Note: the PDK is modified. The flow below ran on ASAP7 with modified .lib files, in which the cells' delays, pin capacitances and power were randomly rescaled. The results are therefore not those of the original ASAP7. The other PDK files (.lef, .gds, wire RC) are unchanged.

## src/rtl/pipe_ctrl.sv

```systemverilog
// pipe_ctrl -- pipeline sequencing controller for the 8-bit five-stage core.
//
// Drives advance enables and bubble-flushes for the PC and the IF/ID, ID/EX,
// EX/MEM and MEM/WB registers. It resolves three hazards:
//   - load-use: one-cycle bubble into ID/EX, PC and IF/ID hold
//   - taken branch in EX: two flushed fetch slots (sync instruction memory)
//   - multi-cycle data memory: full freeze, forced release after MEM_TIMEOUT
//
// Outputs are Mealy: combinational from state, cnt, flush_pend and the inputs.
//
// Ports
//   clock, reset                    clock; asynchronous active-high reset
//   id_src_a/b, id_src_a/b_used     ID-stage source registers and their use
//   ex_dst, ex_wen, ex_is_load      EX-stage destination / write enables / load
//   ex_branch_taken                 EX-stage branch resolved taken
//   mem_req, mem_ready              MEM-stage access request / completion
//   *_en, *_flush                   register advance enables / bubble loads
//   state                           RUN=0, MEM_WAIT=1, FLUSH=2
//   mem_timeout                     sticky: some access was force-released
//   stall_cnt_clr, stall_cycles     frozen-PC cycle counter (PIPE_CTRL_STALL_CNT_EN)
//
// Optional feature macro: PIPE_CTRL_STALL_CNT_EN adds the stall cycle counter.

module pipe_ctrl #(
  parameter int REG_ADDR_W  = 5,
  parameter int MEM_TIMEOUT = 15,
  parameter int CNT_W       = 16
) (
  input  logic                  clock,
  input  logic                  reset,
  input  logic [REG_ADDR_W-1:0] id_src_a,
  input  logic [REG_ADDR_W-1:0] id_src_b,
  input  logic                  id_src_a_used,
  input  logic                  id_src_b_used,
  input  logic [REG_ADDR_W-1:0] ex_dst,
  input  logic [1:0]            ex_wen,
  input  logic                  ex_is_load,
  input  logic                  ex_branch_taken,
  input  logic                  mem_req,
  input  logic                  mem_ready,
  output logic                  pc_en,
  output logic                  if_id_en,
  output logic                  id_ex_en,
  output logic                  ex_mem_en,
  output logic                  mem_wb_en,
  output logic                  if_id_flush,
  output logic                  id_ex_flush,
  output logic                  ex_mem_flush,
  output logic                  mem_wb_flush,
  output logic [1:0]            state,
`ifdef PIPE_CTRL_STALL_CNT_EN
  input  logic                  stall_cnt_clr,
  output logic [CNT_W-1:0]      stall_cycles,
`endif
  output logic                  mem_timeout
);

  localparam int CW = $clog2(MEM_TIMEOUT + 1);
  localparam logic [CW-1:0] TO = CW'(MEM_TIMEOUT);

  typedef enum logic [1:0] {
    RUN      = 2'd0,
    MEM_WAIT = 2'd1,
    FLUSH    = 2'd2
  } state_t;

  state_t        st;
  logic [CW-1:0] cnt;
  logic          flush_pend;

  logic memstall, loaduse, rel, forced, freeze, eval, br, lu;

  assign state = st;

  always_comb begin
    memstall = mem_req & ~mem_ready;
    loaduse  = ex_is_load & (ex_wen != 2'b00) &
               ((id_src_a_used & (id_src_a == ex_dst)) |
                (id_src_b_used & (id_src_b == ex_dst)));
    // Release cycle: data arrived, or the wait hit its cap and is forced out.
    rel      = (st == MEM_WAIT) & (mem_ready | (cnt == TO));
    forced   = rel & ~mem_ready;
    freeze   = ((st == RUN || st == FLUSH) & memstall) |
               ((st == MEM_WAIT) & ~rel);
    // Branch / load-use are only looked at in RUN and on a release cycle;
    // in FLUSH ID/EX holds a bubble so neither can be real.
    eval     = ~freeze & ((st == RUN) | rel);
    br       = eval & ex_branch_taken;
    lu       = eval & ~ex_branch_taken & loaduse;

    pc_en        = ~freeze & ~lu;
    if_id_en     = ~freeze & ~lu;
    id_ex_en     = ~freeze;
    ex_mem_en    = ~freeze;
    mem_wb_en    = ~freeze;
    // A branch interrupted by a memory stall in FLUSH still owes one IF/ID
    // flush; it is paid on the release cycle.
    if_id_flush  = br | ((st == FLUSH) & ~freeze) | (rel & flush_pend);
    id_ex_flush  = br | lu;
    ex_mem_flush = 1'b0;
    // The stalled MEM instruction must not be retired repeatedly, and a
    // forced release retires nothing valid.
    mem_wb_flush = freeze | forced;

    if (reset) begin
      pc_en        = 1'b0;
      if_id_en     = 1'b0;
      id_ex_en     = 1'b0;
      ex_mem_en    = 1'b0;
      mem_wb_en    = 1'b0;
      if_id_flush  = 1'b1;
      id_ex_flush  = 1'b1;
      ex_mem_flush = 1'b1;
      mem_wb_flush = 1'b1;
    end
  end

  always_ff @(posedge clock or posedge reset) begin
    if (reset) begin
      st          <= RUN;
      cnt         <= '0;
      flush_pend  <= 1'b0;
      mem_timeout <= 1'b0;
    end else if (freeze) begin
      if (st == MEM_WAIT) begin
        cnt <= cnt + CW'(1);
      end else begin
        cnt <= CW'(1);
        st  <= MEM_WAIT;
        if (st == FLUSH) flush_pend <= 1'b1;
      end
    end else if (rel) begin
      cnt        <= '0;
      flush_pend <= 1'b0;
      st         <= (ex_branch_taken | flush_pend) ? FLUSH : RUN;
      if (forced) mem_timeout <= 1'b1;
    end else if (st == RUN) begin
      st <= br ? FLUSH : RUN;
    end else begin
      st <= RUN;
    end
  end

`ifdef PIPE_CTRL_STALL_CNT_EN
  always_ff @(posedge clock or posedge reset) begin
    if (reset)
      stall_cycles <= '0;
    else if (stall_cnt_clr)
      stall_cycles <= '0;
    else if (!pc_en && stall_cycles != '1)
      stall_cycles <= stall_cycles + CNT_W'(1);
  end
`endif

endmodule

```

## config.mk

```make
export PLATFORM = asap7
export DESIGN_NAME = pipe_ctrl
export DESIGN_NICKNAME = d
export VERILOG_FILES = /design/src/rtl/pipe_ctrl.sv
export SDC_FILE = /design/constraint.sdc
export NUM_CORES = 1
export LEC_CHECK = 0
export BC_NLDM_LIB_FILES = /design/modified/asap7sc7p5t_AO_RVT_FF_nldm_211120.lib /design/modified/asap7sc7p5t_INVBUF_RVT_FF_nldm_220122.lib /design/modified/asap7sc7p5t_OA_RVT_FF_nldm_211120.lib /design/modified/asap7sc7p5t_SIMPLE_RVT_FF_nldm_211120.lib /design/modified/asap7sc7p5t_SEQ_RVT_FF_nldm_220123.lib
export BUFFER_PORTS_ARGS = -buffer_cell BUFx4_ASAP7_75t_R
export CORE_ASPECT_RATIO = 0.7
export CORE_MARGIN = 1
export CORE_UTILIZATION = 27
export CORNER = BC
export CTS_CLUSTER_SIZE = 16
export DETAILED_ROUTE_END_ITERATION = 6
export GPL_ROUTABILITY_DRIVEN = 0
export GPL_TIMING_DRIVEN = 0
export HOLD_SLACK_MARGIN = 10.0
export PLACE_DENSITY_LB_ADDON = 0.3
export SLEW_MARGIN = 10
export SYNTH_ARGS = -nofsm -noshare
export SYNTH_HDL_FRONTEND = slang
export SYNTH_SLANG_ARGS = --single-unit
```

## constraint.sdc

```tcl
# times in ps, capacitances in fF
create_clock -name clock -period 490 [get_ports clock]
set_input_delay 98 -clock clock [delete_from_list [all_inputs] [get_ports clock]]
set_output_delay 98 -clock clock [all_outputs]
set_load 1 [all_outputs]
```

## asap7_excerpts/config.mk

```make
# From asap7/config.mk (excerpt)
# The design's config.mk overrides what is set with ?=.
export DONT_USE_CELLS          = *x1p*_ASAP7* *xp*_ASAP7*
export DONT_USE_CELLS          += SDF* ICG*
export IO_PLACER_H             ?= M4
export IO_PLACER_V             ?= M5
export PLACE_DENSITY ?= 0.60
export MIN_ROUTING_LAYER       ?= M2
export MIN_CLK_ROUTING_LAYER   ?= M4
export MAX_ROUTING_LAYER       ?= M7
```

## asap7_excerpts/tech.lef

```lef
# From asap7/lef/asap7_tech_1x_201209.lef (excerpt)
LAYER M1
  TYPE ROUTING ;
  DIRECTION VERTICAL ;
  PITCH 0.036 ;
  WIDTH 0.018 ;
END M1
LAYER M2
  TYPE ROUTING ;
  DIRECTION HORIZONTAL ;
  WIDTH 0.018 ;
  PITCH 0.045 0.036 ;
END M2
LAYER M3
  TYPE ROUTING ;
  DIRECTION VERTICAL ;
  PITCH 0.036 ;
  WIDTH 0.018 ;
END M3
LAYER M4
  TYPE ROUTING ;
  DIRECTION HORIZONTAL ;
  PITCH 0.048 ;
  WIDTH 0.024 ;
END M4
LAYER M5
  TYPE ROUTING ;
  DIRECTION VERTICAL ;
  PITCH 0.048 ;
  WIDTH 0.024 ;
END M5
LAYER M6
  TYPE ROUTING ;
  DIRECTION HORIZONTAL ;
  PITCH 0.064 ;
  WIDTH 0.032 ;
END M6
LAYER M7
  TYPE ROUTING ;
  DIRECTION VERTICAL ;
  PITCH 0.064 ;
  WIDTH 0.032 ;
  TYPE ROUTING ;
  DIRECTION VERTICAL ;
END M7
# From asap7/lef/asap7sc7p5t_28_R_1x_220121a.lef (excerpt)
SITE asap7sc7p5t
  CLASS CORE ;
  SIZE 0.054 BY 0.270 ;
END asap7sc7p5t
```

## asap7_excerpts/setRC.tcl

```tcl
# From asap7/setRC.tcl (excerpt)
# Resistance in kohm and capacitance in fF, per um of wire. Final timing uses extracted values instead.
set_layer_rc -layer M2 -resistance 4.62311E-02 -capacitance 1.84542E-01
set_layer_rc -layer M3 -resistance 3.63251E-02 -capacitance 1.53955E-01
set_layer_rc -layer M4 -resistance 2.03083E-02 -capacitance 1.89434E-01
set_layer_rc -layer M5 -resistance 1.93005E-02 -capacitance 1.71593E-01
set_layer_rc -layer M6 -resistance 1.18619E-02 -capacitance 1.76146E-01
set_layer_rc -layer M7 -resistance 1.25311E-02 -capacitance 1.47030E-01
set_wire_rc -signal -resistance 3.23151E-02 -capacitance 1.73323E-01
set_wire_rc -clock -resistance 5.13971E-02 -capacitance 1.44549E-01
```

## asap7_excerpts/modified/cells.lib

```liberty
/* modified .lib: these are not the original PDK's values */
/* Excerpt of the modified library that the flow read. Cells: for some kinds of gate, the type with
   the most instances after synthesis (run 1). It also covers part of the worst setup path after
   layout (run 1). Delay tables are given for some arcs of that path, cut to the rows and columns
   near its slews and loads. Further tables are examples, with their first few index points only.
   Units and nominal conditions, the same in each file, are given once. Other cells, attributes and
   tables are omitted. */
/* /design/modified/asap7sc7p5t_AO_RVT_FF_nldm_211120.lib (modified) */
library (asap7sc7p5t_AO_RVT_FF_nldm_211120) {
  delay_model : table_lookup;
  capacitive_load_unit (1,ff);
  leakage_power_unit : "1pW";
  time_unit : "1ps";
  voltage_unit : "1V";
  nom_voltage : 0.77;
  lu_table_template (delay_template_7x7_x1) {
    variable_1 : input_net_transition;
    variable_2 : total_output_net_capacitance;
  }
  power_lut_template (power_template_7x7_x1) {
    variable_1 : input_transition_time;
    variable_2 : total_output_net_capacitance;
  }
  cell (AO21x1_ASAP7_75t_R) {
    area : 0.08748;
    leakage_power () {
      value : 108.26;
    }
    pin (Y) {
      direction : output;
      function : "(A1 * A2) + (B)";
      max_capacitance : 46.08;
      timing () {
        related_pin : "A1";
        timing_sense : positive_unate;
        timing_type : combinational;
        cell_rise (delay_template_7x7_x1) {
          index_1 ("5, 10, 20");
          index_2 ("0.72, 1.44, 2.88");
          values ( \
            "18.0891, 21.4261, 27.4033", \
            "19.3771, 22.7196, 28.6888", \
            "21.5096, 24.9133, 30.946" \
          );
        }
      }
      internal_power () {
        related_pin : "B";
        when : "(!A1 * !A2)";
        rise_power (power_template_7x7_x1) {
          index_1 ("5, 10");
          index_2 ("0.72, 1.44");
          values ( \
            "0.103387, 0.108251", \
            "0.0984231, 0.102425" \
          );
        }
      }
    }
    pin (A1) {
      direction : input;
      capacitance : 0.75641;
      rise_capacitance : 0.75641;
      fall_capacitance : 0.746148;
    }
    pin (A2) {
      direction : input;
      capacitance : 0.773691;
      rise_capacitance : 0.773691;
      fall_capacitance : 0.773481;
    }
    pin (B) {
      direction : input;
      capacitance : 0.774045;
      rise_capacitance : 0.764718;
      fall_capacitance : 0.774045;
    }
  }
}
/* /design/modified/asap7sc7p5t_INVBUF_RVT_FF_nldm_220122.lib (modified) */
library (asap7sc7p5t_INVBUF_RVT_FF_nldm_211120) {
  lu_table_template (delay_template_7x7_x1) {
    variable_1 : input_net_transition;
    variable_2 : total_output_net_capacitance;
  }
  cell (BUFx2_ASAP7_75t_R) {
    area : 0.0729;
    leakage_power () {
      value : 140.036;
    }
    pin (Y) {
      direction : output;
      function : "A";
      max_capacitance : 92.16;
      timing () {
        related_pin : "A";
        timing_sense : positive_unate;
        timing_type : combinational;
        cell_rise (delay_template_7x7_x1) {
          index_1 ("10, 20");
          index_2 ("1.44, 2.88");
          values ( \
            "28.8937, 33.5306", \
            "34.3865, 38.9944" \
          );
        }
      }
    }
    pin (A) {
      direction : input;
      capacitance : 0.513567;
      rise_capacitance : 0.513567;
      fall_capacitance : 0.513268;
    }
  }
  cell (BUFx4_ASAP7_75t_R) {
    area : 0.10206;
    pin (Y) {
      direction : output;
      function : "A";
      max_capacitance : 184.32;
      timing () {
        related_pin : "A";
        timing_sense : positive_unate;
        timing_type : combinational;
        cell_rise (delay_template_7x7_x1) {
          index_1 ("10, 20");
          index_2 ("2.88, 5.76");
          values ( \
            "39.1807, 44.6704", \
            "45.4449, 50.7615" \
          );
        }
      }
    }
    pin (A) {
      direction : input;
      capacitance : 0.51795;
      rise_capacitance : 0.51795;
      fall_capacitance : 0.517525;
    }
  }
  cell (INVx1_ASAP7_75t_R) {
    area : 0.04374;
    leakage_power () {
      value : 74.0388;
    }
    pin (Y) {
      direction : output;
      function : "!A";
      max_capacitance : 46.08;
      timing () {
        related_pin : "A";
        timing_sense : negative_unate;
        timing_type : combinational;
        cell_rise (delay_template_7x7_x1) {
          index_1 ("10, 20, 40");
          index_2 ("1.44, 2.88");
          values ( \
            "10.0883, 14.4764", \
            "13.2878, 18.4854", \
            "17.6941, 24.6568" \
          );
        }
      }
    }
    pin (A) {
      direction : input;
      capacitance : 0.731576;
      rise_capacitance : 0.731535;
      fall_capacitance : 0.731576;
    }
  }
}
/* /design/modified/asap7sc7p5t_OA_RVT_FF_nldm_211120.lib (modified) */
library (asap7sc7p5t_OA_RVT_FF_nldm_211120) {
  lu_table_template (delay_template_7x7_x1) {
    variable_1 : input_net_transition;
    variable_2 : total_output_net_capacitance;
  }
  cell (OA21x2_ASAP7_75t_R) {
    area : 0.10206;
    leakage_power () {
      value : 208.372;
    }
    pin (Y) {
      direction : output;
      function : "(A1 * B) + (A2 * B)";
      max_capacitance : 92.16;
      timing () {
        related_pin : "A1";
        timing_sense : positive_unate;
        timing_type : combinational;
        cell_rise (delay_template_7x7_x1) {
          index_1 ("5, 10, 20");
          index_2 ("1.44, 2.88");
          values ( \
            "19.0939, 22.1833", \
            "20.8781, 23.9682", \
            "24.2987, 27.357" \
          );
        }
      }
    }
    pin (A1) {
      direction : input;
      capacitance : 0.655458;
      rise_capacitance : 0.646727;
      fall_capacitance : 0.655458;
    }
    pin (A2) {
      direction : input;
      capacitance : 0.687399;
      rise_capacitance : 0.687399;
      fall_capacitance : 0.687326;
    }
    pin (B) {
      direction : input;
      capacitance : 0.6745;
      rise_capacitance : 0.6745;
      fall_capacitance : 0.667007;
    }
  }
}
/* /design/modified/asap7sc7p5t_SIMPLE_RVT_FF_nldm_211120.lib (modified) */
library (asap7sc7p5t_SIMPLE_RVT_FF_nldm_250407) {
  lu_table_template (delay_template_7x7) {
    variable_1 : input_net_transition;
    variable_2 : total_output_net_capacitance;
  }
  power_lut_template (power_template_7x7) {
    variable_1 : input_transition_time;
    variable_2 : total_output_net_capacitance;
  }
  cell (AND2x2_ASAP7_75t_R) {
    area : 0.08748;
    cell_leakage_power : 127.945;
    leakage_power () {
      value : 127.945;
    }
    pin (Y) {
      direction : output;
      function : "(A * B)";
      max_capacitance : 92.16;
    }
    pin (A) {
      direction : input;
      capacitance : 0.593803;
      rise_capacitance : 0.593803;
      fall_capacitance : 0.581948;
    }
    pin (B) {
      direction : input;
      capacitance : 0.605862;
      rise_capacitance : 0.604946;
      fall_capacitance : 0.605862;
    }
  }
  cell (AND4x2_ASAP7_75t_R) {
    area : 0.11664;
    pin (Y) {
      direction : output;
      function : "(A * B * C * D)";
      max_capacitance : 92.16;
      timing () {
        related_pin : "D";
        timing_sense : positive_unate;
        timing_type : combinational;
        cell_fall (delay_template_7x7) {
          index_1 ("20, 40");
          index_2 ("2.88, 5.76, 11.52");
          values ( \
            "26.4858, 31.2715, 40.0577", \
            "32.9556, 37.799, 46.6559" \
          );
        }
      }
    }
    pin (A) {
      direction : input;
      capacitance : 0.68969;
      rise_capacitance : 0.688556;
      fall_capacitance : 0.68969;
    }
    pin (B) {
      direction : input;
      capacitance : 0.644324;
      rise_capacitance : 0.644324;
      fall_capacitance : 0.632852;
    }
    pin (C) {
      direction : input;
      capacitance : 0.641935;
      rise_capacitance : 0.641935;
      fall_capacitance : 0.630091;
    }
    pin (D) {
      direction : input;
      capacitance : 0.660553;
      rise_capacitance : 0.660553;
      fall_capacitance : 0.647715;
    }
  }
  cell (NAND2x1_ASAP7_75t_R) {
    area : 0.08748;
    cell_leakage_power : 99.311;
    leakage_power () {
      value : 99.311;
    }
    pin (Y) {
      direction : output;
      function : "(!A) + (!B)";
      max_capacitance : 46.08;
      timing () {
        related_pin : "A";
        timing_sense : negative_unate;
        timing_type : combinational;
        cell_rise (delay_template_7x7) {
          index_1 ("5, 10, 20");
          index_2 ("0.72, 1.44, 2.88");
          values ( \
            "9.15083, 11.5135, 16.1062", \
            "11.0849, 13.4617, 18.0856", \
            "14.5073, 17.3353, 22.1415" \
          );
        }
      }
    }
    pin (A) {
      direction : input;
      capacitance : 1.28399;
      rise_capacitance : 1.28399;
      fall_capacitance : 1.24392;
    }
    pin (B) {
      direction : input;
      capacitance : 1.28585;
      rise_capacitance : 1.28394;
      fall_capacitance : 1.28585;
    }
  }
  cell (NOR2x1_ASAP7_75t_R) {
    area : 0.08748;
    cell_leakage_power : 56.8824;
    leakage_power () {
      value : 56.8824;
    }
    pin (Y) {
      direction : output;
      function : "(!A * !B)";
      max_capacitance : 46.08;
      timing () {
        related_pin : "A";
        timing_sense : negative_unate;
        timing_type : combinational;
        cell_rise (delay_template_7x7) {
          index_1 ("5, 10, 20");
          index_2 ("0.72, 1.44");
          values ( \
            "9.54156, 12.1981", \
            "11.2554, 13.9967", \
            "13.4634, 16.7318" \
          );
        }
      }
    }
    pin (A) {
      direction : input;
      capacitance : 1.11123;
      rise_capacitance : 1.07381;
      fall_capacitance : 1.11123;
    }
    pin (B) {
      direction : input;
      capacitance : 1.12627;
      rise_capacitance : 1.12627;
      fall_capacitance : 1.12427;
    }
  }
  cell (OR2x2_ASAP7_75t_R) {
    area : 0.08748;
    cell_leakage_power : 166.606;
    leakage_power () {
      value : 166.606;
    }
    pin (Y) {
      direction : output;
      function : "(A) + (B)";
      max_capacitance : 92.16;
    }
    pin (A) {
      direction : input;
      capacitance : 0.562637;
      rise_capacitance : 0.550281;
      fall_capacitance : 0.562637;
    }
    pin (B) {
      direction : input;
      capacitance : 0.560601;
      rise_capacitance : 0.560601;
      fall_capacitance : 0.560042;
    }
  }
  cell (OR4x2_ASAP7_75t_R) {
    area : 0.11664;
    pin (Y) {
      direction : output;
      function : "(A) + (B) + (C) + (D)";
      max_capacitance : 92.16;
      timing () {
        related_pin : "A";
        timing_sense : positive_unate;
        timing_type : combinational;
        cell_fall (delay_template_7x7) {
          index_1 ("20, 40, 80");
          index_2 ("1.44, 2.88");
          values ( \
            "53.6427, 59.1981", \
            "63.2079, 68.7745", \
            "78.1964, 83.8782" \
          );
        }
      }
    }
    pin (A) {
      direction : input;
      capacitance : 0.643814;
      rise_capacitance : 0.643814;
      fall_capacitance : 0.642689;
    }
    pin (B) {
      direction : input;
      capacitance : 0.601691;
      rise_capacitance : 0.590228;
      fall_capacitance : 0.601691;
    }
    pin (C) {
      direction : input;
      capacitance : 0.599449;
      rise_capacitance : 0.587497;
      fall_capacitance : 0.599449;
    }
    pin (D) {
      direction : input;
      capacitance : 0.617121;
      rise_capacitance : 0.603693;
      fall_capacitance : 0.617121;
    }
  }
  cell (TIEHIx1_ASAP7_75t_R) {
    area : 0.04374;
    cell_leakage_power : 1.47024;
    leakage_power () {
      value : 1.47024;
    }
    pin (H) {
      direction : output;
      function : "1";
    }
  }
  cell (XNOR2x2_ASAP7_75t_R) {
    area : 0.16038;
    cell_leakage_power : 327.254;
    leakage_power () {
      value : 327.254;
    }
    pin (Y) {
      direction : output;
      function : "(A * B) + (!A * !B)";
      max_capacitance : 92.16;
      timing () {
        related_pin : "A";
        timing_sense : non_unate;
        timing_type : combinational;
        cell_rise (delay_template_7x7) {
          index_1 ("5, 10, 20");
          index_2 ("1.44, 2.88");
          values ( \
            "28.4074, 31.5137", \
            "29.9903, 33.104", \
            "32.7607, 35.8704" \
          );
        }
      }
      internal_power () {
        related_pin : "B";
        rise_power (power_template_7x7) {
          index_1 ("5, 10, 20");
          index_2 ("1.44, 2.88");
          values ( \
            "0.794381, 0.806918", \
            "0.786792, 0.798579", \
            "0.782192, 0.794214" \
          );
        }
      }
    }
    pin (A) {
      direction : input;
      capacitance : 1.49349;
      rise_capacitance : 1.48465;
      fall_capacitance : 1.49349;
    }
    pin (B) {
      direction : input;
      capacitance : 1.39979;
      rise_capacitance : 1.39979;
      fall_capacitance : 1.26714;
    }
  }
}
/* /design/modified/asap7sc7p5t_SEQ_RVT_FF_nldm_220123.lib (modified) */
library (asap7sc7p5t_SEQ_RVT_FF_nldm_220123) {
  lu_table_template (delay_template_7x7) {
    variable_1 : input_net_transition;
    variable_2 : total_output_net_capacitance;
  }
  power_lut_template (passive_power_template_7x1) {
    variable_1 : input_transition_time;
  }
  cell (DFFASRHQNx1_ASAP7_75t_R) {
    area : 0.37908;
    leakage_power () {
      value : 249.779;
    }
    pin (QN) {
      direction : output;
      function : "IQN";
      max_capacitance : 46.08;
      timing () {
        related_pin : "CLK";
        timing_sense : non_unate;
        timing_type : rising_edge;
        cell_fall (delay_template_7x7) {
          index_1 ("10, 20, 40, 80");
          index_2 ("0.72, 1.44, 2.88");
          values ( \
            "67.3566, 74.3009, 85.4813", \
            "72.3165, 79.2498, 90.4454", \
            "79.6622, 86.5896, 97.769", \
            "89.4202, 96.3392, 107.525" \
          );
        }
      }
    }
    pin (CLK) {
      direction : input;
      capacitance : 0.477994;
      rise_capacitance : 0.477994;
      fall_capacitance : 0.47781;
      internal_power () {
        when : "(!D * !RESETN * !SETN * !QN)";
        rise_power (passive_power_template_7x1) {
          index_1 ("5, 10");
          values ( \
            "0.34119, 0.336253" \
          );
        }
      }
    }
    pin (D) {
      direction : input;
      capacitance : 0.592258;
      rise_capacitance : 0.592258;
      fall_capacitance : 0.589485;
    }
    pin (RESETN) {
      direction : input;
      capacitance : 0.762764;
      rise_capacitance : 0.762764;
      fall_capacitance : 0.760288;
    }
    pin (SETN) {
      direction : input;
      capacitance : 1.10624;
      rise_capacitance : 1.104;
      fall_capacitance : 1.10624;
    }
    ff (IQN,IQNN) {
      clear : "!SETN";
      clocked_on : "CLK";
      next_state : "!D";
      preset : "!RESETN";
    }
  }
}
```

# results with the modified .lib
# After elaboration in Yosys (flattened, before gate mapping)

Index checks and enable logic that the tools add are counted.

Add/subtract/negate cells: 1
Eq/ne operators: 7
Mux-type cells: 19
Bitwise logic cells: 30
Reduce and logical (&&, ||, !) cells: 6

Operators with widths:

| cell                | count |
|---|---|
| $and 1x1->1         | 16 |
| $mux 2              | 6 |
| $mux 4              | 3 |
| $eq 5x5->1          | 2 |
| $mux 1              | 10 |
| $or 1x1->1          | 9 |
| $reduce_and 3->1    | 2 |
| $not 1->1           | 5 |
| $add 4x1->4 const B | 1 |
| $eq 4x4->1 const B  | 1 |
| $reduce_bool 2->1   | 2 |
| $eq 2x1->1 const B  | 1 |
| $eq 2x2->1 const B  | 1 |
| $logic_not 2->1     | 1 |
| $ne 2x1->1 const B  | 1 |
| $ne 2x2->1 const B  | 1 |
| $logic_or 1x1->1    | 1 |

Register bits: 8

# Depth between registers and ports, before layout

Gate-level depths: netlist (run 1).

Depth after elaboration: 13
Mapped depth: 6

# Worst setup path before layout (run 1)

No wires, ideal clock.

Kind: reg2out
Start: register cnt[0]
End: output port pc_en
Arrival time: 292.8 ps
Required time: 392.0 ps
Setup slack: 99.2 ps
Cell stages (with the launch flop): 6
Cell sequence: DFFASRHQNx1 > OR4x2 > AND2x2 > AO222x2 > AOI211x1 > BUFx2

Word-level cells in the longest chain between the ends: 13
Elaborated cells on any way between the ends: 14
Classes of those cells: eq/ne (1); mux (1); bitwise (12)

RTL lines:

| item                       | line | RTL |
|---|---|---|
| start: declaration         | 68   | `logic [CW-1:0] cnt;` |
| start signal: assignment   | 126  | `cnt <= cnt + CW'(1);` |
| $eq 4x4->1 *               | 81   | `rel = (st == MEM_WAIT) & (mem_ready \| (cnt == TO));` |
| $or 1x1->1 *               | 81   |  |
| $and 1x1->1 *              | 81   |  |
| $not 1->1                  | 84   | `((st == MEM_WAIT) & ~rel);` |
| $and 1x1->1                | 84   |  |
| $or 1x1->1                 | 83   | `freeze = ((st == RUN \|\| st == FLUSH) & memstall) \|` |
| $not 1->1 (no source line) | --   |  |
| $and 1x1->1                | 87   | `eval = ~freeze & ((st == RUN) \| rel);` |
| $and 1x1->1 (2 in series)  | 89   | `lu = eval & ~ex_branch_taken & loaduse;` |
| $not 1->1                  | --   |  |
| $and 1x1->1 *              | --   |  |
| $mux 1 *                   | --   |  |
| end: declaration           | 41   | `output logic pc_en,` |

Mark *: on every way between the ends. The rest lies on a longest branch, timed or not.

# Worst setup path after layout (run 1)

Start: register cnt[0]
End: output port mem_wb_en

Word-level cells in the longest chain between the ends: 8

RTL lines:

| item                       | line | RTL |
|---|---|---|
| $eq 4x4->1                 | 81   |  |
| $or 1x1->1                 | 81   |  |
| $and 1x1->1                | 81   |  |
| $not 1->1                  | 84   |  |
| $and 1x1->1                | 84   |  |
| $or 1x1->1                 | 83   |  |
| $not 1->1 (no source line) | --   |  |
| $mux 1                     | 105  | `if (reset) begin` |
| end: declaration           | 45   | `output logic mem_wb_en,` |

No other way between the ends.

# Cells and area after synthesis (run 1), for the excerpt's cell types

Instances and area:

| cell                          | count | area of all instances (µm²) |
|---|---|---|
| XNOR2x2                       | 11    | 1.764 |
| INVx1                         | 10    | 0.437 |
| DFFASRHQNx1                   | 8     | 3.033 |
| AO21x1                        | 6     | 0.525 |
| BUFx2                         | 4     | 0.292 |
| AND2x2                        | 3     | 0.262 |
| NOR2x1                        | 3     | 0.262 |
| OR2x2                         | 3     | 0.262 |
| AND4x2                        | 2     | 0.233 |
| OA21x2                        | 2     | 0.204 |
| OR4x2                         | 1     | 0.117 |
| NAND2x1                       | 1     | 0.087 |
| TIEHIx1                       | 1     | 0.044 |
| types not in the excerpt (13) | 21    | 2.391 |
| total                         | 76    | 9.914 |

# Cell delays on the worst setup path of the routed design (run 1)

Loads are pin plus wire capacitance. Wire resistance can move a delay away from a plain table lookup.

Kind: reg2out
Clock arrival at the launching flip-flop: 59.7 ps

Arc by arc:

| cell        | timing arc | edge in and out | input wire delay (ps) | input transition (ps) | fanout | load (fF) | cell delay (ps) |
|---|---|---|---|---|---|---|---|
| DFFASRHQNx1 | CLK -> QN  | rise -> fall    | 0.0                   | 24.6                  | 2      | 1.82      | 83.8 |
| OR4x2       | A -> Y     | fall -> fall    | 0.3                   | 38.2                  | 3      | 2.81      | 67.5 |
| AND4x2      | D -> Y     | fall -> fall    | 0.3                   | 27.2                  | 5      | 3.96      | 30.4 |
| OR3x1       | B -> Y     | fall -> fall    | 0.2                   | 18.7                  | 2      | 1.71      | 43.4 |
| INVx1       | A -> Y     | fall -> rise    | 0.1                   | 23.9                  | 3      | 1.72      | 15.2 |
| BUFx2       | A -> Y     | rise -> rise    | 0.1                   | 18.9                  | 1      | 0.64      | 31.2 |
| BUFx4       | A -> Y     | rise -> rise    | 0.1                   | 11.3                  | 1      | 1.15      | 36.7 |

Arrival time: 369.0 ps
Required time: 392.0 ps
Setup slack: 23.0 ps

# results with the modified .lib
==> results of run 1 <==
## cell families (layout without fill, tap and decap cells)
| family | after synthesis | in the layout | synth area share |
|---|---|---|---|
| other | 1 | 8 | 0.00441 |
| AND/OR/NAND/NOR | 20 | 20 | 0.196 |
| flip-flops | 8 | 8 | 0.306 |
| AO/OA/AOI/OAI | 19 | 19 | 0.222 |
| XOR/XNOR | 11 | 11 | 0.178 |
| buffers and inverters | 17 | 58 | 0.0941 |
## routing by layer
layer	track usage	part of all wire	up-vias
M1	-	-	348
M6	0	0	0
M7	0	0	-
M4	0.0321	0.12	22
M3	0.0842	0.43	65
M2	0.0981	0.38	453
M5	0.0282	0.071	0
## final timing paths
kind | from | endpoint | slack, ps | cells after the start
min in group clock | ex_branch_taken | state[1] | 77 | 2
min reg2reg | mem_timeout | mem_timeout | 79 | 2
max reg2reg | cnt[0] | state[1] | 213 | 4
max | cnt[0] | mem_wb_en | 23 | 6
min | reset | flush_pend | 59 | 2
max in group asynchronous | reset | cnt[1] | 409 | 2
## sequential cells by signal, summed over array words and instances, names as in the netlist
register	count
flush_pend	1
cnt	4
mem_timeout	1
state	2
## cell usage in the layout, fill, tap and decap left out, types with 2 or more instances in the layout
cell	synthesis	final
AND2x2	3	3
AND4x1	2	2
AND4x2	2	2
AND5x1	2	2
AO21x1	6	6
AO21x2	3	3
AO32x1	2	2
AOI211x1	2	2
BUFx2	4	6
BUFx3	1	4
BUFx4	0	36
DFFASRHQNx1	8	8
INVx1	10	10
INVx2	2	2
NOR2x1	3	3
OA21x2	2	2
OR2x2	3	3
OR3x1	2	2
TIEHIx1	1	8
XNOR2x2	11	11
## area by class of cell
class                           count  area, um2  share of cell area
Buffer                              4      0.306              0.0199
Clock buffer                        3      0.219              0.0142
Inverter                           12      0.554              0.0361
Multi-Input combinational cell     50       5.90               0.385
Sequential cell                     8       3.03               0.198
Tap cell                           36       1.05              0.0684
Tie cell                            8      0.350              0.0228
Timing Repair Buffer               39       3.94               0.256
## critical path, stage by stage (launching register included)
cell	delay [ps]
DFFASRHQNx1	84
OR4x2	68
AND4x2	30
OR3x1	43
INVx1	15
BUFx2	31
BUFx4	37
## power groups by stage
stage               sequential (mW)  clock (mW)  combinational [mW]
floorplan                    0.0339           0              0.0299
global placement             0.0346           0              0.0476
detailed placement           0.0348           0              0.0481
CTS                          0.0320      0.0162              0.0539
global route                 0.0320      0.0171              0.0570
finish                       0.0318      0.0164              0.0544
## timing repair
action | 4_1_cts | 5_1_grt
setup buffers | 2 | 1
setup endpoints to repair | 3 | 1
hold endpoints to repair | 0 | 0
pin swaps | 0 | 1
## through the flow
step                      instances  setup WS (ps)  area, um2
after floorplan                  83           99.2       10.2
after global placement          155           43.4       14.9
after detailed placement        155           43.4       14.9
after CTS                       160          0.130       15.3
after global routing            160           11.3       15.4
final                           160           23.0       15.4
==> reports/metrics.yaml, run 1 <==
sta:
  maxSlewHeadroom: 0.721
  fin_skew_ps: 3.73
  setup_viol: 0
  timing.final.crit_period_ps: 467
  fmax_mhz: 2140
  maxSlewViolCount: 0
  tns_ps: 0
  tightest_slew_ps: 89.2
  hold_violations: 0
  fin_crit_sh: 0.953
  holdWs_ps: 58.5
  rsz0062_at_grt: "no"
clocking:
  ctsResizeCount: 0
  tritoncts: "done"
  htreeDepth: 1
  clock-root-buffer: "BUFx2"
  cts_inserted_buffers: 3
  clkTransAtPathRegs_ps: 25
  cts.sinks: 8
  clock_path_buffers: 2
  clk_latency_ps: 60
  postCtsHoldBufs: 0
final_layout:
  syn_to_final_growth_pct: 54.9
  nFillCells: 189
  antenna_cells: 0
  utilization: 0.440
  drive_above_1_share: 0.613
  fin_nets: 151
floorplanning:
  dieArea_um2: 65.3
  placementRows: 18
  dieHeight_um: 7.07
  dieWidth_um: 9.24
  io_pins: 37
  coreArea_um2: 34.9
  initial_core_util: 0.284
synth:
  ys_seq_elements: 8
  synth.top_cells.by_area: "DFFASRHQNx1, XNOR2x2, AO21x1"
  synth_common_cells: "XNOR2x2, INVx1, DFFASRHQNx1"
  synth_cells: 76
  syn_avg_cell_area_um2: 0.130
  synth_top_flop_cell: "DFFASRHQNx1"
  yosysUniqueCellTypes: 26
  synth-seq-area-share: 0.306
  mappedNetlistArea_um2: 9.91
  yosysWarnings: 1
  synth_top_area_cell: "DFFASRHQNx1"
  netlist.area_leader.share: 0.306
  postSynth.asyncResetShare: 1.00
  synth.most_common_cell: "XNOR2x2"
detailed_routing:
  via_count: 888
  wl_per_cell_um: 1.50
  drtIter0Drc: 9
  wl_m3_um: 102
  antenna_left: 0
  drcViolationCount: 0
  drt_pass1_iterations: 2
  m2_length_um: 90
  wirelength_um: 240
  vias_per_cell: 5.55
  wl_m4_um: 29
power:
  p_leak_nw: 14.9
  max-vdd-ir-drop_mv: 1.52
  sw_frac_of_total: 0.353
  power.internal_mw: 0.0663
  total_power_mw: 0.103
  p_sw_mw: 0.0362
  p_seq_frac: 0.310
  p_clk_frac: 0.160
  powerDensity_nw_per_um2: 6680
  power_frac_comb: 0.530
placement:
  port_buffers: 36
  dp_hpwl_um: 208
setup_path:
  worstSetupPathType: "reg2out"
  critPathCaptureType: "output pin"
  crit_fanout: 5
  critPathArrivalTime_ps: 369
  startpoint_type: "register"
  required_ps: 392
global_route:
  gr-total-overflow: 0
  grt_max_degree: 9
  grt_use_total: 0.0487
  grt_pass1_vias: 905
  grt_pass1_wl_um: 400
flow_run:
  max-cap-violations: 0
hold_path:
  holdCritPathClass: "in2async"
outcome:
  status: "completed"
(Power assumes the default switching activity.)
==> inputs of run 2 (changes only) <==
Settings changed: ABC_AREA set to 1.
# results with the modified .lib
==> run 2 against run 1 <==
Sequential cell count unchanged. Die area is 15% higher. Via count increased by 1.6%. Clock skew down 1.0 ps. Clock power shrank 2%. First-iteration DRC count down 44%. Critical path depth grew 4. Sequential share of layout area decreased by 2.7 points. Sequential power shrank 5%. Synthesized cell count up 28%. Utilization decreased by 2.3 points. Highest routed layer unchanged.
==> reports/metrics.yaml, run 2 <==
global_route:
  gr-total-overflow: 0  # unchanged
  grt_use_total: 0.0383  # -0.0104
  grt_pass1_vias: 913  # +0.88%
  grt_max_degree: 11  # +2
  grt_pass1_wl_um: 379  # -5.3%
setup_path:
  crit_slowest_cell: "DFFASRHQNx1"
  critPathArrivalTime_ps: 375  # +6 ps
  regToRegEndpoint: "cnt[3]"
  critPathCaptureType: "output pin"
  crit_fanout: 4  # -1
  reg2reg_depth: 6  # +2
  path_cells: "BUFx6f > INVx8 > AND3x4 > OAI21x1 > NAND2x2 > INVx1 > NAND2x1 > AOI21x1 > BUFx2 > BUFx4"
  max_stage_delay_ps: 78  # -6 ps
  startpoint: "state[0]"
  endpoint: "pc_en"
  r2r_start: "state[0]"
  r2r_slack_ps: 197  # -16 ps
  startpoint_type: "register"
  required_ps: 392  # about the same
  worstSetupPathType: "reg2out"
clocking:
  clk_latency_ps: 59  # about the same
  htreeDepth: 1  # unchanged
  clkTransAtPathRegs_ps: 23  # -2 ps
  clock-root-buffer: "BUFx2"
  cts_inserted_buffers: 3  # unchanged
  cts.sinks: 8  # unchanged
  clock_path_buffers: 2  # unchanged
  tritoncts: "done"
power:
  max-vdd-ir-drop_mv: 1.41  # -6.8%
  powerDensity_nw_per_um2: 6040  # -9.5%
  p_leak_nw: 17.6  # +18%
detailed_routing:
  vias_per_cell: 4.80  # -14%
  drtIter0Drc: 5  # -4
  wl_m3_um: 94  # -7.8%
  antenna_left: 0  # unchanged
  wirelength_um: 221  # -7.9%
  drt_pass1_iterations: 3  # +1
  wl_m4_um: 27  # -6.9%
  wl_per_cell_um: 1.18  # -22%
  m2_length_um: 90  # unchanged
  drcViolationCount: 0  # unchanged
  via_count: 902  # +1.6%
final_layout:
  syn_to_final_growth_pct: 49.3
  largest_register: "cnt"
  antenna_cells: 0  # unchanged
  largest_register_ffs: 4  # unchanged
  seqCellArea_um2: 3.03  # unchanged
  most-common-layout-cells: "BUFx4, INVx1, NAND2x1"
  fin_nets: 175  # +16%
  nFillCells: 209  # +11%
  final_common_cell: "BUFx4"
  drive_above_1_share: 0.500  # -0.113
  multiInputGateArea_um2: 7.14  # +21%
synth:
  synth_top_area_cell: "DFFASRHQNx1"
  ys_seq_elements: 8  # unchanged
  netlist.area_leader.share: 0.255  # -0.0507
  yosysWarnings: 1  # unchanged
  synth_cells: 97  # +28%
  synth-seq-area-share: 0.255  # -0.0507
  mappedNetlistArea_um2: 11.9  # +20%
  synth_top_flop_cell: "DFFASRHQNx1"
  syn_avg_cell_area_um2: 0.123  # -6.1%
  synth_common_cells: "INVx1, NAND2x1, OAI21x1"
  synth.most_common_cell: "INVx1"
  postSynth.asyncResetShare: 1.00  # unchanged
  synth.top_cells.by_area: "DFFASRHQNx1, XOR2x2, OAI21x1"
  yosysUniqueCellTypes: 26  # unchanged
sta:
  fin_skew_ps: 2.72  # -1.01 ps
  tns_ps: 0  # unchanged
  holdWs_ps: 55.8  # -2.68 ps
  hold_violations: 0  # unchanged
  setup_viol: 0  # unchanged
  maxSlewHeadroom: 0.766  # +0.0448
  rsz0062_at_grt: "no"
  tightest_slew_ps: 74.9  # -14.3 ps
  maxSlewViolCount: 0  # unchanged
  fmax_mhz: 2110  # -1.2%
  fin_crit_sh: 0.965  # +0.0119
  layout_setup_ws_ps: 17.2  # -5.83 ps
  timing.final.crit_period_ps: 473  # +5.83 ps
placement:
  dpl_worst_slack_ps: 26.5  # -16.9 ps
  port_buffers: 36  # unchanged
  dp_hpwl_um: 198  # -5.0%
floorplanning:
  placementRows: 20  # +2
  coreArea_um2: 42.6  # +22%
  io_pins: 37  # unchanged
  initial_core_util: 0.279  # -0.00491
  dieHeight_um: 7.55  # +6.8%
  dieWidth_um: 9.93  # +7.4%
  dieArea_um2: 75.0  # +15%
hold_path:
  holdCritPathClass: "in2async"
outcome:
  status: "completed"
flow_run:
  max-cap-violations: 0  # unchanged
[run 2: cell types whose count changed after synthesis, sizes merged, moves of 3 or more]
| cell | previous run | this run |
|---|---|---|
| AND4 | 4 | 1 |
| AO21 | 9 | 3 |
| INV | 12 | 21 |
| NAND2 | 1 | 12 |
| NOR2 | 3 | 11 |
| OAI21 | 0 | 10 |
| OAI22 | 0 | 3 |
| OR3 | 3 | 0 |
| XNOR2 | 11 | 1 |
| XOR2 | 0 | 9 |
[run 2: worst min-delay path by stage]
| stage | start | endpoint | slack, ps |
|---|---|---|---|
| floorplan | mem_timeout | mem_timeout | 63 |
| global placement | flush_pend | state[1] | 65 |
| detailed placement | mem_timeout | mem_timeout | 67 |
| CTS | reset | mem_timeout | 56 |
| global route | reset | state[1] | 54 |
| finish | reset | cnt[1] | 56 |
[run 2: power by group]
part / internal (mW) / switching [mW]
Sequential: 0.0255 / 0.00468
Combinational: 0.0317 / 0.0293
Clock: 0.00791 / 0.00805
[run 2: kinds of logic after synthesis]
logic type / count (synthesis) / synth area share
compound gates: 19 / 0.187
xor+xnor: 10 / 0.135
buf+inv: 27 / 0.140
flops: 8 / 0.255
other cells: 1 / 0.00368
simple gates: 32 / 0.280
[run 2: final cells by class]
cell class              instances  share of cell area
multi-input cells              61               0.403
repair buffers                 41               0.235
flip-flops and latches          8               0.171
well taps                      40              0.0657
inverters                      21              0.0608
plain buffers                   6              0.0329
tie cells                       8              0.0197
clock buffers                   3              0.0123
[run 2: what timing repair did]
| action | in CTS | in global routing |
|---|---|---|
| endpoints found under the hold margin | 0 | 0 |
| gates resized for setup | 0 | 0 |
| pin swaps | 1 | 1 |
| hold buffers | 0 | 0 |
| setup buffers | 3 | 2 |
| endpoints found under the setup margin | 1 | 3 |
[run 2: through the flow]
step | power [mW] | instance area [um2] | cells | utilization
after global routing | 0.111 | 17.7 | 188 | 0.417
final | 0.107 | 17.7 | 188 | 0.417
after CTS | 0.107 | 17.6 | 186 | 0.413
after global placement | 0.0892 | 17.0 | 180 | 0.400
after detailed placement | 0.0896 | 17.0 | 180 | 0.400
after floorplan | 0.0720 | 12.2 | 104 | -
[run 2: critical path, delay by kind of cell (launching register included)]
kind | cells | cell delay, ps
AO/OA/AOI/OAI | 2 | 34
buffers and inverters | 5 | 141
flip-flops | 1 | 78
AND/OR/NAND/NOR | 3 | 61
[run 2: per-layer routing]
layer | up-vias | share of wire | GRT usage
M2 | 455 | 0.41 | 0.0811
M1 | 385 | - | -
M3 | 45 | 0.43 | 0.0662
M7 | - | 0 | 0
M5 | 0 | 0.041 | 0.0120
M6 | 0 | 0 | 0
M4 | 17 | 0.12 | 0.0310
==> inputs of run 3 (changes only) <==
Settings changed: CTS_CLUSTER_SIZE 16 to 30, RECOVER_POWER set to 25.
# results with the modified .lib
==> run 3 against run 2 <==
Combinational power hardly changed. Sequential power about the same. Power hardly changed. Register-to-register slack about the same. Sequential share of layout area is essentially flat. Critical path depth is the same. Maximum frequency fell by 0.28%. Setup slack worse by 1.3 ps. Hold slack improved by 5.9 ps. Routed wire length stayed put.
==> reports/metrics.yaml, run 3 (synthesized netlist as in run 2, its figures left out) <==
sta:
  fin_skew_ps: 2.72  # unchanged
  maxSlewHeadroom: 0.750  # -0.0157
  timing.final.crit_period_ps: 474  # +1.32 ps
  maxSlewViolCount: 0  # unchanged
  fmax_mhz: 2110  # -0.28%
  fin_crit_sh: 0.968  # +0.00269
  rsz0062_at_grt: "no"
  tns_ps: 0  # unchanged
  layout_setup_ws_ps: 15.9  # -1.32 ps
  holdWs_ps: 61.8  # +5.95 ps
  setup_viol: 0  # unchanged
  tightest_slew_ps: 79.9  # +5.03 ps
  hold_violations: 0  # unchanged
setup_path:
  max_stage_delay_ps: 78  # about the same
  worstSetupPathType: "reg2out"
  r2r_slack_ps: 197  # about the same
  reg2reg_depth: 6  # unchanged
  critPathCaptureType: "output pin"
  critPathArrivalTime_ps: 376  # about the same
  crit_fanout: 4  # unchanged
  r2r_start: "state[0]"
  startpoint_type: "register"
  required_ps: 392  # about the same
  path_cells: "BUFx6f > INVx8 > AND3x4 > OAI21x1 > NAND2x2 > INVx1 > NAND2x1 > AOI21x1 > BUFx2 > BUFx4"
  regToRegEndpoint: "cnt[3]"
  crit_slowest_cell: "DFFASRHQNx1"
global_route:
  grt_pass1_vias: 913  # unchanged
  grt_max_degree: 11  # unchanged
  grt_use_total: 0.0383  # unchanged
  gr-total-overflow: 0  # unchanged
  grt_pass1_wl_um: 379  # unchanged
placement:
  dp_hpwl_um: 198  # unchanged
  port_buffers: 36  # unchanged
  post_dp_cell_area_um2: 17.0  # unchanged
  dpl_worst_slack_ps: 26.5  # unchanged
  placed_cells: 180  # unchanged
power:
  powerDensity_nw_per_um2: 6050  # about the same
  total_power_mw: 0.107  # about the same
  p_sw_mw: 0.0420  # about the same
  p_clk_frac: 0.149  # about the same
  p_leak_nw: 17.6  # -0.21%
  max-vdd-ir-drop_mv: 1.41  # about the same
  power.internal_mw: 0.0652  # about the same
  p_seq_frac: 0.281  # about the same
  power_frac_comb: 0.570  # about the same
  sw_frac_of_total: 0.392  # about the same
clocking:
  clk_latency_ps: 59  # about the same
  cts.sinks: 8  # unchanged
  clkTransAtPathRegs_ps: 23  # about the same
  clock-root-buffer: "BUFx2"
  clock_path_buffers: 2  # unchanged
  tritoncts: "done"
  cts_inserted_buffers: 3  # unchanged
  htreeDepth: 1  # unchanged
  postCtsHoldBufs: 0  # unchanged
final_layout:
  nFillCells: 208  # -0.48%
  seqCellArea_um2: 3.03  # unchanged
  drive_above_1_share: 0.493  # -0.00676
  fin_nets: 175  # unchanged
  final_area_um2: 17.7  # about the same
  antenna_cells: 0  # unchanged
  most-common-layout-cells: "BUFx4, INVx1, NAND2x1"
  largest_register: "cnt"
  final_common_cell: "BUFx4"
  multiInputGateArea_um2: 7.14  # unchanged
  largest_register_ffs: 4  # unchanged
  utilization: 0.416  # about the same
  syn_to_final_growth_pct: 49.2  # about the same
  layoutNonFillerInstCount: 188  # unchanged
detailed_routing:
  wl_m4_um: 27  # unchanged
  wirelength_um: 221  # unchanged
  antenna_left: 0  # unchanged
  vias_per_cell: 4.80  # unchanged
  wl_per_cell_um: 1.18  # unchanged
  drt_pass1_iterations: 3  # unchanged
  drcViolationCount: 0  # unchanged
  wl_m3_um: 94  # unchanged
  via_count: 902  # unchanged
  m2_length_um: 90  # unchanged
  drtIter0Drc: 5  # unchanged
floorplanning:
  initial_core_util: 0.279  # unchanged
  placementRows: 20  # unchanged
  dieHeight_um: 7.55  # unchanged
  io_pins: 37  # unchanged
  dieWidth_um: 9.93  # unchanged
  dieArea_um2: 75.0  # unchanged
  coreArea_um2: 42.6  # unchanged
hold_path:
  holdCritPathClass: "in2async"
flow_run:
  max-cap-violations: 0  # unchanged
outcome:
  status: "completed"
==> run 3: area by class of cell <==
class / instances / share of cell area
multi-input cells: 61 / 0.403
repair buffers: 41 / 0.235
flip-flops and latches: 8 / 0.171
well taps: 40 / 0.0658
inverters: 21 / 0.0600
plain buffers: 6 / 0.0329
tie cells: 8 / 0.0197
clock buffers: 3 / 0.0123
==> run 3: metal layers <==
| metal | up-vias | part of all wire | track usage |
|---|---|---|---|
| M1 | 385 | - | - |
| M2 | 455 | 0.41 | 0.0811 |
| M3 | 45 | 0.43 | 0.0662 |
| M4 | 17 | 0.12 | 0.0310 |
| M5 | 0 | 0.041 | 0.0120 |
| M6 | 0 | 0 | 0 |
| M7 | - | 0 | 0 |
==> run 3: worst max path at each step <==
stage | end | cells past startpoint | from
3_5_place_dp | pc_en | 10 | mem_ready
4_1_cts | pc_en | 10 | cnt[0]
5_1_grt | pc_en | 10 | cnt[0]
3_3_place_gp | pc_en | 10 | mem_ready
6_report | pc_en | 10 | state[0]
2_1_floorplan | pc_en | 8 | mem_ready
==> run 3: repair_timing <==
action,4_1_cts,5_1_grt
setup endpoints to repair,1,3
pin swaps,1,1
endpoints found under the hold margin,0,0
resized for setup,0,0
setup buffers,3,2
==> run 3: worst max-delay path: cells and delay by family (launching register included) <==
family	cells	cell delay, ps
AOI/OAI and AO/OA	2	35
buffers and inverters	5	141
DFF	1	78
and+or+nand+nor	3	61
==> run 3: power by group through the flow <==
stage,Sequential (mW),Combinational [mW],Clock (mW)
6_report,0.0302,0.0611,0.0160
3_3_place_gp,0.0308,0.0584,0
2_1_floorplan,0.0306,0.0414,0
3_5_place_dp,0.0310,0.0586,0
4_1_cts,0.0302,0.0609,0.0163
5_1_grt,0.0304,0.0635,0.0172
